**src/rtl/mult_if.sv**
```systemverilog
// Handshake and result bus between the control unit and the Hi/Lo multiplier.
// MULT_MULTU_EN adds the mult_unsigned select for MULTU.
interface mult_if;
  logic        mult_start;
  logic [31:0] A;
  logic [31:0] B;
`ifdef MULT_MULTU_EN
  logic        mult_unsigned;
`endif
  logic        mult_done;
  logic [31:0] Hi;
  logic [31:0] Lo;

`ifdef MULT_MULTU_EN
  modport master (output mult_start, A, B, mult_unsigned, input mult_done, Hi, Lo);
  modport slave  (input mult_start, A, B, mult_unsigned, output mult_done, Hi, Lo);
`else
  modport master (output mult_start, A, B, input mult_done, Hi, Lo);
  modport slave  (input mult_start, A, B, output mult_done, Hi, Lo);
`endif
endinterface

```
**src/rtl/mult.sv**
```systemverilog
// Sequential 32x32 radix-2 Booth multiplier writing Hi/Lo after 32 steps.
// MULT_MULTU_EN adds an unsigned add-shift mode selected at start.
module mult (
  input  logic  clk,
  input  logic  reset,
  mult_if.slave bus
);
  typedef enum logic [1:0] {IDLE, RUN, DONE} state_t;

  state_t      state_q;
  logic [5:0]  cnt_q;
  logic [32:0] acc_q, m_q;
  logic [31:0] q_q;
  logic        qm1_q;
  logic [31:0] hi_q, lo_q;
  logic        done_q;
`ifdef MULT_MULTU_EN
  logic        uns_q;
  logic [33:0] usum;
`endif

  logic [32:0] sum_d, acc_d, m_ld;
  logic [31:0] q_d;
  logic        qm1_d;

  // One recurrence step: optional add/sub, then shift {ACC, Q, q-1} right.
  always_comb begin
    sum_d = acc_q;
    case ({q_q[0], qm1_q})
      2'b01:   sum_d = acc_q + m_q;
      2'b10:   sum_d = acc_q - m_q;
      default: sum_d = acc_q;
    endcase
    acc_d = {sum_d[32], sum_d[32:1]};
    q_d   = {sum_d[0], q_q[31:1]};
    qm1_d = q_q[0];
    m_ld  = {bus.A[31], bus.A};
`ifdef MULT_MULTU_EN
    usum = {1'b0, acc_q} + (q_q[0] ? {1'b0, m_q} : 34'd0);
    if (uns_q) begin
      acc_d = usum[33:1];
      q_d   = {usum[0], q_q[31:1]};
    end
    if (bus.mult_unsigned) m_ld = {1'b0, bus.A};
`endif
  end

  always_ff @(posedge clk or negedge reset) begin
    if (!reset) begin
      state_q <= IDLE;
      cnt_q   <= '0;
      acc_q   <= '0;
      m_q     <= '0;
      q_q     <= '0;
      qm1_q   <= 1'b0;
      hi_q    <= '0;
      lo_q    <= '0;
      done_q  <= 1'b0;
`ifdef MULT_MULTU_EN
      uns_q   <= 1'b0;
`endif
    end else begin
      done_q <= 1'b0;
      // A start in any state (re)loads; in RUN this aborts the product in flight.
      if (bus.mult_start) begin
        state_q <= RUN;
        cnt_q   <= 6'd32;
        acc_q   <= '0;
        m_q     <= m_ld;
        q_q     <= bus.B;
        qm1_q   <= 1'b0;
`ifdef MULT_MULTU_EN
        uns_q   <= bus.mult_unsigned;
`endif
      end else begin
        case (state_q)
          RUN: begin
            acc_q <= acc_d;
            q_q   <= q_d;
            qm1_q <= qm1_d;
            cnt_q <= cnt_q - 6'd1;
            if (cnt_q == 6'd1) begin
              hi_q    <= acc_d[31:0];
              lo_q    <= q_d;
              done_q  <= 1'b1;
              state_q <= DONE;
            end
          end
          DONE:    state_q <= IDLE;
          default: state_q <= IDLE;
        endcase
      end
    end
  end

  assign bus.mult_done = done_q;
  assign bus.Hi        = hi_q;
  assign bus.Lo        = lo_q;
endmodule
```
**src/flat_wrapper.sv**
```systemverilog
// flat-port wrapper written by rule: the top's interface ports become plain ports
module mult_flat 
  (clk, reset, bus_mult_start, bus_A, bus_B, bus_mult_done, bus_Hi, bus_Lo);
  mult_if bus_i ();
  input  logic clk;
  input  logic reset;
  input wire logic [$bits(bus_i.mult_start)-1:0] bus_mult_start;
  input wire logic [$bits(bus_i.A)-1:0] bus_A;
  input wire logic [$bits(bus_i.B)-1:0] bus_B;
  output wire logic [$bits(bus_i.mult_done)-1:0] bus_mult_done;
  output wire logic [$bits(bus_i.Hi)-1:0] bus_Hi;
  output wire logic [$bits(bus_i.Lo)-1:0] bus_Lo;
  assign bus_i.mult_start = bus_mult_start;
  assign bus_i.A = bus_A;
  assign bus_i.B = bus_B;
  assign bus_mult_done = bus_i.mult_done;
  assign bus_Hi = bus_i.Hi;
  assign bus_Lo = bus_i.Lo;
  mult u_core (.clk(clk), .reset(reset), .bus(bus_i));
endmodule
```
**config.mk**
```make
export PLATFORM = ihp-sg13g2
export DESIGN_NAME = mult_flat
export DESIGN_NICKNAME = d
export VERILOG_FILES = /design/src/rtl/mult_if.sv /design/src/rtl/mult.sv /design/src/flat_wrapper.sv
export SDC_FILE = /design/constraint.sdc
export NUM_CORES = 1
export LEC_CHECK = 0
export BUFFER_PORTS_ARGS = -buffer_cell sg13g2_buf_2
export CORE_ASPECT_RATIO = 0.5
export CORE_MARGIN = 22
export CORE_UTILIZATION = 35
export CTS_CLUSTER_DIAMETER = 120
export DETAILED_ROUTE_END_ITERATION = 8
export SLEW_MARGIN = 25
export SYNTH_ARGS = -nofsm -noshare
export SYNTH_HDL_FRONTEND = slang
export SYNTH_SLANG_ARGS = --single-unit
```
**constraint.sdc**
```tcl
create_clock -name clk -period 9.7 [get_ports clk]
set_input_delay 0.97 -clock clk [delete_from_list [all_inputs] [get_ports clk]]
set_output_delay 0.97 -clock clk [all_outputs]
set_load 0.05 [all_outputs]
```
# Word-level counts from Yosys, hierarchy flattened
# Index checks and enable logic that the tools add are counted.
# W data, S select, Z words.
[word_totals] elab_cells=35 out_inout_bits=65 mem_bits_ro=0 mem_count=0 latch_bits=0 ramBits=0 ff_bits=171
[classes] eq_ne=5 mux=15 reduce_logical=2 n_lt_le_gt_ge=0 div_mod_pow=0 addsub=3 n_shift=0 multipliers=0 bitwise_logic=1
[ops] op="$mux W33" count=2
[ops] op="$pmux W33 S2" count=1
[ops] op="$mux W32" count=2
[ops] op="$add A33 B33 Y33" count=1
[ops] op="$sub A33 B33 Y33" count=1
[ops] op="$mux W6" count=2
[ops] op="$eq A6 B1 Y1 const B" count=1
[ops] op="$mux W2" count=3
[ops] op="$sub A6 B1 Y6 const B" count=1
[ops] op="$mux W1" count=5
[ops] op="$eq A2 B1 Y1 const B" count=2
[ops] op="$ne A3 B2 Y1 const B" count=1
[ops] op="$reduce_and A3 Y1" count=1
[ops] op="$eq A2 B2 Y1 const B" count=1
[ops] op="$reduce_bool A2 Y1" count=1
[ops] op="$not A1 Y1" count=1

# Logic depth before layout (Yosys ltp)
# Gate-level depths: netlist (run 1).
[depth] ltp_word=4 ltp_mapped=24 ltp_nobuf=19

# Worst setup path after synthesis (run 1)
# No wires, ideal clock.
[synth_path] path_type="register -> register" from="reg u_core.m_q[1]" to="reg u_core.acc_q[28]" path_buffers=5 slack_ns=6.545 stages_incl_launch_ff=25 arrival_ns=3.029 t_required_ns=9.574 period_less_slack_ns=3.155 path_cell_list="dfrbpq_1 > buf_4 > or4_1 > buf_4 > or4_1 > buf_2 > or3_1 > buf_2 > mux2_1 > nand4_1 > a221oi_1 > a21o_1 > a21o_1 > a221oi_1 > a221oi_1 > buf_4 > o21ai_1 > a21o_1 > a21o_1 > a21oi_2 > a22oi_1 > a221oi_1 > xnor2_1 > nand2_1 > a21oi_1"
[synth_between] elab_chain_cells=4 elab_cells_between_ends=5
[synth_lines] element="start: declaration" line_no="mult.sv:12" text="logic [32:0] acc_q, m_q;"
[synth_lines] element="start signal: assignment" line_no="mult.sv:69" text="m_q <= m_ld;"
[synth_lines] element="$sub A33 B33 Y33 or $add A33 B33 Y33 (tied branches)" line_no="mult.sv:31, mult.sv:30"
[synth_lines] element="$pmux W33 S2 *" line_no="mult.sv:29" text="case ({q_q[0], qm1_q})"
[synth_lines] element="$mux W33 *" line_no="mult.sv:76" text="case (state_q)"
[synth_lines] element="$mux W33 *" line_no="mult.sv:65" text="if (bus.mult_start) begin"
[synth_lines] element="end signal: assignment" line_no="mult.sv:52" text="acc_q <= '0;"
[synth_lines] element="end signal: assignment" line_no="mult.sv:68" text="acc_q <= '0;"
[synth_lines] element="end signal: assignment" line_no="mult.sv:78" text="acc_q <= acc_d;"
[synth_lines] element="end: declaration" line_no="mult.sv:12"
# Mark *: on every way between the ends. The rest lies on a longest branch, timed or not. The select of a mux whose other input is x is not followed.
# A chain may end at the register's enable or synchronous reset.

# Worst setup path in the final report (run 1)
[layout_path] from="reg u_core.q_q[0]" to="reg u_core.acc_q[30]"
[layout_between] elab_chain_cells=4 elab_cells_between_ends=5
[layout_lines] element="start: declaration" line_no="mult.sv:13" text="logic [31:0] q_q;"
[layout_lines] element="start signal: assignment" line_no="mult.sv:70" text="q_q <= bus.B;"
[layout_lines] element="start signal: assignment" line_no="mult.sv:79" text="q_q <= q_d;"
[layout_lines] element="$eq A2 B2 Y1 or $eq A2 B1 Y1 (tied branches)" line_no="mult.sv:29"
[layout_lines] element="$pmux W33 S2 *" line_no="mult.sv:29"
[layout_lines] element="$mux W33 *" line_no="mult.sv:76"
[layout_lines] element="$mux W33 *" line_no="mult.sv:65"
# Marks and branches as above.

==> flow_metrics.py, run 1 <==
metrics = {
    "timing": {
        "hold_viol": 0,
        "fanout_violations": 1,
        "max_slew.worst_pin.slew_ps": 558,
        "layout_worst_path_cycle_share": 0.408,
        "finalWorstSetupSlack_ps": 5750,
        "clock_skew_ps": 6.77,
        "fin_tns_setup_ps": 0,
        "slew_headroom": 0.777,
        "holdWs_ps": 289,
        "timing_max_transition_violations_final": 0,
        "setup_viol": 0,
        "tmin_final_ps": 3950,
        "rsz_0062_raised_after_global_routing": "no",
        "max_clock_freq_mhz": 253,
    },
    "clock_network": {
        "cts_root_buffer": "sg13g2_buf_16",
        "clock_pin_slew_reported_for_the_worst_setup_and_hold_paths_after_clock_tree_synthesis_ps": 20,
        "tritoncts_num_sinks": 170,
        "cts_inserted_buffers": 49,
        "cts_tree": "built",
        "clk-insertion-delay-late_ps": 290,
        "postCtsResizedCells": 0,
        "postCtsSetupRepairBufs": 0,
        "ctsHtreeMaxLevel": 5,
        "cts-hold-fix-buffers": 0,
        "max-clock-path-buffers": 3,
    },
    "yosys": {
        "ys_warns": 1,
        "biggest_area_contributors_in_the_synthesized_netlist": "sg13g2_dfrbpq_1 (41%), sg13g2_o21ai_1 (7.0%), sg13g2_a21oi_1 (6.3%), sg13g2_nor2_1 (6.0%), sg13g2_xnor2_1 (5.9%)",
        "yosysSeqAreaShare": 0.410,
        "post_synth.cell_area_avg_um2": 14.4,
        "synth_largest_type_area_fraction": 0.410,
        "syn_inst": 1409,
        "synth_area_leader_cell": "sg13g2_dfrbpq_1",
        "yosysUniqueCellTypes": 33,
        "post_synth_instance_area_um2": 20300,
        "synth-seq-cells": 170,
        "synth_nets": 1476,
    },
    "setup_path": {
        "crit_type": "reg -> reg",
        "list_of_cells_traversed_by_the_critical_path": "nor2b_1, buf_1, buf_1, buf_1, buf_1, nor3_1, o21ai_1, nand4_1, a221oi_1, a21o_1, a21o_1, a221oi_1, a221oi_1, a21oi_2, a21o_1, o21ai_1, nor2_1, nor2_2, xnor2_1, nor2_1, xnor2_1, a21oi_1",
        "end_kind": "register",
        "regToRegStartpoint": "u_core.q_q[0]",
        "cp_common_cell": "sg13g2_buf_1",
        "reg2reg_setup_slack_ps": 5750,
        "worst_r2r_endpoint": "u_core.acc_q[30]",
        "crit_path_max_fanout": 8,
        "arrival_ps": 4120,
        "cpPeakStageDelay_ps": 510,
        "rr_worst_depth": 22,
        "timing.critical_path.slowest_stage_cell": "sg13g2_a221oi_1",
        "cp.required_ps": 9860,
        "critical_path_source_type": "register",
    },
    "finish": {
        "multi_input_comb_area_um2": 10800,
        "num-nets-final": 1676,
        "final_layout_size_suffix_gt1_frac": 0.119,
        "antenna_cells_inserted": 0,
        "seqCellArea_um2": 8330,
        "final.fill_count": 3492,
        "syn2layout_area_growth_pct": 17.4,
        "layout.cells.most_common_list": "sg13g2_dfrbpq_1 (170), sg13g2_nor2_1 (168), sg13g2_o21ai_1 (158)",
        "layout.cells.most_common": "sg13g2_dfrbpq_1",
    },
    "route": {
        "route.detailed.drc": 0,
        "wl_per_instance_um": 26.6,
        "antenna_violation_net_count_after_detailed_routing": 0,
        "routed_wirelength_um": 43000,
        "routed_via_density": 6.27,
        "firstDrtPassIters": 4,
        "vias": 10143,
        "detail_route.iter0.violations": 481,
    },
    "pwr": {
        "power.switching_fraction": 0.317,
        "post-layout-total-power_mw": 3.56,
        "sequential_power_share": 0.387,
        "power.static_leakage_nw": 2200,
        "cellInternalPower_mw": 2.43,
        "power.density_nw_per_um2": 149,
        "power.combinational.fraction": 0.328,
        "power.ir.vdd_worst_mv": 1.75,
        "p_switching_mw": 1.13,
        "clock_network_fraction_of_design_power": 0.284,
    },
    "global_route": {
        "global_route.overflow_total": 0,
        "vias_in_the_first_global_route": 10150,
        "antenna_found_initial": 0,
        "grt_start_max_net_pins": 17,
        "grt_first_pass_wirelength_um": 67300,
        "gr-usage-all-layers": 0.0676,
    },
    "floorplan": {
        "die-width_um": 385,
        "core_area_um2": 56700,
        "fp.dieH_um": 214,
        "floorplan.io_pins": 132,
        "well_tap_count": 0,
        "initial_core_util": 0.359,
        "die_footprint_um2": 82500,
        "num_rows": 44,
    },
    "flow_run": {
        "drv.max_cap_violation_count": 0,
    },
    "run_status": {
        "failed_checks": "max-fanout violations",
        "outcome": "complete, but fails checks",
    },
    "min_path": {
        "hold_path_class": "reg -> reg",
        "worst_hold_path.endpoint": "u_core.bus.Hi[18]",
        "worst_hold_startpoint": "u_core.bus.Hi[18]",
        "min_delay_path_depth": 2,
    },
    "placed_design": {
        "detailedPlace.worstSlack_ps": 5790,
        "hpwl_um": 33400,
        "place.gp.congestion": 0.488,
        "number_of_input_and_output_port_buffers_inserted": 131,
    },
}
==> registers in the layout (all words and copies together), names as in the netlist, 2 cells and up <==
name / count
u_core.acc_q: 32
u_core.bus.Hi: 32
u_core.bus.Lo: 32
u_core.state_q: 2
u_core.m_q: 32
u_core.cnt_q: 6
u_core.q_q: 32
==> power groups by stage <==
| stage | registers (mW) | logic [mW] | clock network, mW |
|---|---|---|---|
| floorplan | 1.52 | 0.726 | 0 |
| global placement | 1.39 | 1.16 | 0 |
| detailed placement | 1.39 | 1.17 | 0 |
| CTS | 1.38 | 1.18 | 1.02 |
| global route | 1.41 | 1.28 | 1.06 |
| finish | 1.38 | 1.17 | 1.01 |
==> worst max-delay path by stage <==
stage,from,endpoint,slack [ps],depth (start not counted)
floorplan,u_core.m_q[1],u_core.acc_q[28],6540,24
global placement,u_core.q_q[0],u_core.acc_q[28],5920,22
detailed placement,u_core.q_q[0],u_core.acc_q[30],5790,22
CTS,u_core.q_q[0],u_core.acc_q[30],5770,22
global route,u_core.q_q[0],u_core.acc_q[30],5310,22
finish,u_core.q_q[0],u_core.acc_q[30],5750,22
==> cell type report <==
type                    instances  area share
flip-flops and latches        170       0.349
inverters                      43     0.00981
clock inverters                10     0.00228
repair buffers                280      0.0951
clock buffers                  49      0.0931
multi-input cells            1065       0.451
==> cells in the mapped netlist <==
| library cell | count |
|---|---|
| sg13g2_a21o_1 | 25 |
| sg13g2_a21oi_1 | 141 |
| sg13g2_a21oi_2 | 2 |
| sg13g2_a221oi_1 | 25 |
| sg13g2_a22oi_1 | 28 |
| sg13g2_and2_1 | 54 |
| sg13g2_and3_1 | 4 |
| sg13g2_and4_1 | 2 |
| sg13g2_buf_1 | 115 |
| sg13g2_buf_2 | 9 |
| sg13g2_buf_4 | 7 |
| sg13g2_dfrbpq_1 | 170 |
| sg13g2_inv_1 | 43 |
| sg13g2_mux2_1 | 62 |
| sg13g2_nand2_1 | 124 |
| sg13g2_nand2b_1 | 14 |
| sg13g2_nand2b_2 | 1 |
| sg13g2_nand3_1 | 37 |
| sg13g2_nand3b_1 | 10 |
| sg13g2_nand4_1 | 7 |
| sg13g2_nor2_1 | 168 |
| sg13g2_nor2_2 | 3 |
| sg13g2_nor2b_1 | 18 |
| sg13g2_nor3_1 | 36 |
| sg13g2_nor3_2 | 3 |
| sg13g2_nor4_1 | 8 |
| sg13g2_nor4_2 | 4 |
| sg13g2_o21ai_1 | 158 |
| sg13g2_or2_1 | 18 |
| sg13g2_or3_1 | 8 |
| sg13g2_or4_1 | 3 |
| sg13g2_xnor2_1 | 83 |
| sg13g2_xor2_1 | 19 |
==> layer usage <==
metal   track usage  routed length [um]  part of all wire
Metal4     0.000576                1250             0.029
Metal2        0.174               23800              0.55
Metal3        0.104               17900              0.42
Metal5            0                   0                 0
==> cell families after synthesis <==
group	Yosys count	synth area share
AO/OA/AOI/OAI	379	0.183
multiplexers	62	0.0553
AND/OR/NAND/NOR	522	0.218
XOR/XNOR	102	0.0728
buffers and inverters	174	0.0616
flip-flops	170	0.410
==> per-stage QoR <==
stage / std cells / util / instance area, um2
floorplan: 1409 / - / 20300
global placement: 1558 / 0.381 / 21600
detailed placement: 1558 / 0.381 / 21600
CTS: 1617 / 0.421 / 23900
global route: 1617 / 0.421 / 23900
finish: 1617 / 0.421 / 23900
==> worst max-delay path, delay by kind of cell (launching register included) <==
| kind | cells | cell delay (ps) |
|---|---|---|
| AOI/OAI and AO/OA | 10 | 1800 |
| xor gates and xnor gates | 2 | 230 |
| buffers and inverters | 4 | 800 |
| DFF | 1 | 220 |
| and+or+nand+nor | 6 | 780 |
Power figures use the tool's default switching activity.
==> run 2, diff against run 1 <==
- clock period: 9.7 -> 3.45 ns (I/O delays scaled with it)
==> flow_metrics.py, run 2 (same netlist as run 1, synthesis figures left out) <==
metrics = {
    "run_status": {
        "outcome": "complete, but fails checks",
        "failed_checks": "max-fanout violations",
    },
    "finish": {
        "multi_input_comb_area_um2": 10800,
        "final_area_um2": 24200,
        "layout.cells.most_common_list": "sg13g2_buf_1 (172), sg13g2_nor2_1 (168), sg13g2_dfrbpq_1 (167)",
        "num-nets-final": 1715,
        "seqCellArea_um2": 8330,
        "antenna_cells_inserted": 0,
        "final_core_utilization": 0.427,
        "stdcell_count": 1656,
        "final_layout_size_suffix_gt1_frac": 0.129,
        "layout.cells.most_common": "sg13g2_buf_1",
        "syn2layout_area_growth_pct": 19.0,
        "final.fill_count": 3478,
    },
    "global_route": {
        "grt_start_max_net_pins": 17,
        "vias_in_the_first_global_route": 10353,
        "grt_first_pass_wirelength_um": 67400,
        "antenna_found_initial": 0,
        "gr-usage-all-layers": 0.0676,
        "global_route.overflow_total": 0,
    },
    "min_path": {
        "worst_hold_startpoint": "bus_A[18]",
        "hold_path_class": "in -> reg",
    },
    "placed_design": {
        "place.gp.congestion": 0.486,
        "hpwl_um": 33300,
        "placed_cells_incl_taps": 1583,
        "number_of_input_and_output_port_buffers_inserted": 131,
        "dpl_cell_area_um2": 21800,
    },
    "route": {
        "wl_per_instance_um": 26.0,
        "route.detailed.drc": 0,
        "antenna_violation_net_count_after_detailed_routing": 0,
        "routed_via_density": 6.21,
        "routed_wirelength_um": 43000,
        "detail_route.iter0.violations": 446,
        "firstDrtPassIters": 5,
        "vias": 10277,
    },
    "timing": {
        "fanout_violations": 1,
        "holdWs_ps": 215,
        "clock_skew_ps": 5.11,
        "slew_headroom": 0.825,
        "hold_viol": 0,
        "setup_viol": 0,
        "max_slew.worst_pin.slew_ps": 439,
        "layout_worst_path_cycle_share": 0.950,
        "timing_max_transition_violations_final": 0,
        "max_clock_freq_mhz": 305,
        "tmin_final_ps": 3280,
    },
    "pwr": {
        "power.density_nw_per_um2": 416,
        "power.static_leakage_nw": 2180,
        "power.ir.vdd_worst_mv": 8.51,
    },
    "clock_network": {
        "max-clock-path-buffers": 3,
        "cts_inserted_buffers": 49,
        "tritoncts_num_sinks": 170,
        "ctsHtreeMaxLevel": 5,
        "cts_tree": "built",
        "clk-insertion-delay-late_ps": 290,
        "cts_root_buffer": "sg13g2_buf_16",
        "clock_pin_slew_reported_for_the_worst_setup_and_hold_paths_after_clock_tree_synthesis_ps": 20,
    },
    "floorplan": {
        "num_rows": 44,
        "initial_core_util": 0.359,
        "die-width_um": 385,
        "well_tap_count": 0,
        "fp.dieH_um": 214,
        "core_area_um2": 56700,
        "die_footprint_um2": 82500,
        "floorplan.io_pins": 132,
    },
    "setup_path": {
        "worstSetupStartpoint": "u_core.m_q[2]",
        "arrival_ps": 3440,
        "cp.required_ps": 3610,
        "regToRegStartpoint": "u_core.m_q[2]",
        "critical_path_source_type": "register",
        "crit_type": "reg -> reg",
        "crit_path_max_fanout": 6,
        "end_kind": "register",
    },
    "flow_run": {
        "drv.max_cap_violation_count": 0,
    },
}
## run 2: cell count changes in the layout (fill, tap and decap cells not counted), sizes merged
cell,change
buf,+39
## run 2: worst max-delay path: stages (launching register included)
cell	delay, ps
sg13g2_dfrbpq_2	200
sg13g2_or4_1	250
sg13g2_or4_1	210
sg13g2_or3_1	180
sg13g2_mux2_1	140
sg13g2_nand4_1	110
sg13g2_a221oi_1	250
sg13g2_a21o_1	160
sg13g2_a21o_1	100
sg13g2_a221oi_1	100
sg13g2_a221oi_1	180
sg13g2_buf_2	140
sg13g2_buf_1	80
sg13g2_o21ai_1	60
sg13g2_a21o_1	140
sg13g2_a21o_1	130
sg13g2_a21oi_2	70
sg13g2_a22oi_1	80
sg13g2_a221oi_1	230
sg13g2_xnor2_1	160
sg13g2_nand2_1	80
sg13g2_a21oi_1	70
## run 2: metrics by stage
stage / setup TNS, ps / worst slack, ps / power (mW)
5_1_grt: -42.7 / -42.7 / 10.6
3_3_place_gp: 0 / 139 / 7.18
4_1_cts: 0 / 25.0 / 10.1
6_report: 0 / 174 / 10.1
3_5_place_dp: 0 / 47.1 / 7.20
2_1_floorplan: 0 / 295 / 6.32
## run 2: power breakdown
part           switching, mW  internal (mW)  total (mW)
logic                   2.06           1.27        3.34
clock network          0.776           2.06        2.84
registers              0.344           3.54        3.88
## run 2: worst paths after layout
| check | endpoint | slack, ps | cells past startpoint |
|---|---|---|---|
| min | u_core.m_q[18] | 210 | 3 |
| max | u_core.acc_q[28] | 170 | 21 |
| min in group asynchronous | u_core.bus.Lo[31] | 320 | 1 |
| min reg2reg | u_core.bus.Hi[10] | 280 | 2 |
| max in group asynchronous | u_core.bus.Hi[20] | 2210 | 5 |
| max reg2reg | u_core.acc_q[28] | 170 | 21 |
## run 2: per-layer routing
| metal | routed length, um | track usage | vias to the layer above |
|---|---|---|---|
| Metal5 | 0 | 0 | - |
| Metal4 | 1020 | 0.000366 | 0 |
| Metal1 | - | - | 5428 |
| Metal2 | 24300 | 0.174 | 4671 |
| Metal3 | 17700 | 0.104 | 178 |
## run 2: area by class of cell
class / count / area share
clock buffer: 49 / 0.0918
clock inverter: 10 / 0.00225
multi-input combinational: 1065 / 0.445
sequential: 170 / 0.344
timing repair buffer: 319 / 0.107
inverter: 43 / 0.00967
## run 2: what timing repair did
action                                  CTS  global route
endpoints found under the setup margin    0            17
hold buffers                              0             0
resized for setup                         0            13
setup buffers                             0            14
==> run 3, diff against run 2 <==
--- a/config.mk
+++ b/config.mk
@@ -8,5 +8,4 @@
 export BUFFER_PORTS_ARGS = -buffer_cell sg13g2_buf_2
 export CORE_ASPECT_RATIO = 0.5
-export CORE_MARGIN = 22
 export CORE_UTILIZATION = 35
 export CTS_CLUSTER_DIAMETER = 120
==> constraint.sdc (replaced) <==
create_clock -name clk -period 3.45 [get_ports clk]
set_input_delay 0.1725 -clock clk [delete_from_list [all_inputs] [get_ports clk]]
set_output_delay 0.1725 -clock clk [all_outputs]
set_load 0.05 [all_outputs]
==> flow_metrics.py, run 3 (same netlist as run 1, synthesis figures left out) <==
metrics = {
    "pwr": {
        "post-layout-total-power_mw": 10.1,
        "power.static_leakage_nw": 2170,
        "power.density_nw_per_um2": 417,
        "power.ir.vdd_worst_mv": 10.2,
    },
    "floorplan": {
        "well_tap_count": 0,
        "num_rows": 44,
        "die-width_um": 376,
        "core_area_um2": 56600,
        "floorplan.io_pins": 132,
        "fp.dieH_um": 205,
        "initial_core_util": 0.359,
        "die_footprint_um2": 77200,
    },
    "setup_path": {
        "regToRegStartpoint": "u_core.m_q[2]",
        "critical_path_source_type": "register",
        "arrival_ps": 3410,
        "cp.required_ps": 3620,
        "worstSetupStartpoint": "u_core.m_q[2]",
        "end_kind": "register",
        "crit_type": "reg -> reg",
        "crit_path_max_fanout": 8,
    },
    "timing": {
        "setup_viol": 0,
        "rsz_0062_raised_after_global_routing": "no",
        "slew_headroom": 0.829,
        "max_slew.worst_pin.slew_ps": 429,
        "fanout_violations": 1,
        "clock_skew_ps": 9.00,
        "fin_tns_setup_ps": 0,
        "tmin_final_ps": 3240,
        "layout_worst_path_cycle_share": 0.939,
        "max_clock_freq_mhz": 309,
        "hold_viol": 0,
        "timing_max_transition_violations_final": 0,
    },
    "finish": {
        "layout.cells.most_common_list": "sg13g2_dfrbpq_1 (170), sg13g2_nor2_1 (168), sg13g2_buf_1 (168)",
        "seqCellArea_um2": 8330,
        "layout.cells.most_common": "sg13g2_dfrbpq_1",
        "final_layout_size_suffix_gt1_frac": 0.126,
        "syn2layout_area_growth_pct": 18.8,
        "num-nets-final": 1705,
        "stdcell_count": 1646,
        "antenna_cells_inserted": 0,
        "multi_input_comb_area_um2": 10800,
        "final_core_utilization": 0.427,
        "final.fill_count": 3473,
    },
    "run_status": {
        "outcome": "complete, but fails checks",
        "failed_checks": "max-fanout violations",
    },
    "global_route": {
        "global_route.overflow_total": 0,
        "grt_start_max_net_pins": 17,
        "vias_in_the_first_global_route": 10455,
        "gr-usage-all-layers": 0.0724,
        "antenna_found_initial": 0,
        "grt_first_pass_wirelength_um": 67800,
    },
    "min_path": {
        "worst_hold_startpoint": "bus_B[11]",
        "hold_path_class": "in -> reg",
    },
    "placed_design": {
        "number_of_input_and_output_port_buffers_inserted": 131,
        "place.gp.congestion": 0.471,
        "hpwl_um": 33500,
        "placed_cells_incl_taps": 1573,
    },
    "clock_network": {
        "cts-hold-fix-buffers": 0,
        "ctsHtreeMaxLevel": 5,
        "tritoncts_num_sinks": 170,
        "max-clock-path-buffers": 3,
        "clk-insertion-delay-late_ps": 290,
        "cts_tree": "built",
        "cts_root_buffer": "sg13g2_buf_16",
        "cts_inserted_buffers": 49,
        "clock_pin_slew_reported_for_the_worst_setup_and_hold_paths_after_clock_tree_synthesis_ps": 20,
    },
    "route": {
        "wl_per_instance_um": 26.3,
        "routed_wirelength_um": 43300,
        "antenna_violation_net_count_after_detailed_routing": 0,
        "detail_route.iter0.violations": 567,
        "route.detailed.drc": 0,
        "vias": 10239,
        "routed_via_density": 6.22,
        "firstDrtPassIters": 4,
    },
    "flow_run": {
        "drv.max_cap_violation_count": 0,
    },
}
[run 3: critical path, stage by stage (launching register included)]
cell             delay, ps
sg13g2_dfrbpq_1        220
sg13g2_or4_1           230
sg13g2_or4_1           250
sg13g2_or3_2           250
sg13g2_mux2_1          160
sg13g2_nand4_1         110
sg13g2_a221oi_1        250
sg13g2_a21o_1          160
sg13g2_a21o_1          100
sg13g2_a221oi_1        100
sg13g2_a221oi_1        180
sg13g2_buf_2           150
sg13g2_o21ai_1          70
sg13g2_a21o_1          140
sg13g2_a21o_1          140
sg13g2_a21oi_2          80
sg13g2_a22oi_1          80
sg13g2_a221oi_1        170
sg13g2_xnor2_1         140
sg13g2_nand2_1          80
sg13g2_a21oi_1          70
[run 3: layout make-up]
class,instances,area share
repair buffers,309,0.104
clock inverters,10,0.00225
inverters,43,0.00969
clock buffers,49,0.0920
multi-input cells,1065,0.447
flip-flops and latches,170,0.345
[run 3: timing repair]
item	in CTS	in global routing
setup buffers	0	14
setup endpoints to repair	0	9
resized for setup	0	6
[run 3: path summary, 6_finish.rpt]
path | slack (ps) | cells past startpoint | to
min in group asynchronous | 120 | 1 | u_core.q_q[23]
worst max register to register | 210 | 20 | u_core.acc_q[28]
max in group asynchronous | 2470 | 5 | u_core.bus.Lo[28]
worst max-delay path | 210 | 20 | u_core.acc_q[28]
worst min-delay path | 50 | 3 | u_core.q_q[11]
worst min register to register | 290 | 2 | u_core.bus.Hi[26]
[run 3: through the flow]
| step | worst slack [ps] | cell area, um2 | hold WS, ps |
|---|---|---|---|
| floorplan | 295 | 20300 | 268 |
| global placement | 162 | 21700 | 275 |
| detailed placement | 95.8 | 21700 | 282 |
| CTS | 74.1 | 24000 | 3.75 |
| global route | 13.9 | 24200 | 1.34 |
| finish | 209 | 24200 | 45.3 |
[run 3: where the power goes]
group / switching, mW / internal (mW)
sequential: 0.347 / 3.54
clock: 0.785 / 2.06
combinational: 2.08 / 1.27
total: 3.21 / 6.87
[run 3: routing by layer]
layer,vias up,track usage,routed length (um)
Metal5,-,0,0
Metal4,0,0.000223,958
Metal3,199,0.111,17900
Metal2,4634,0.186,24400
Metal1,5406,-,-
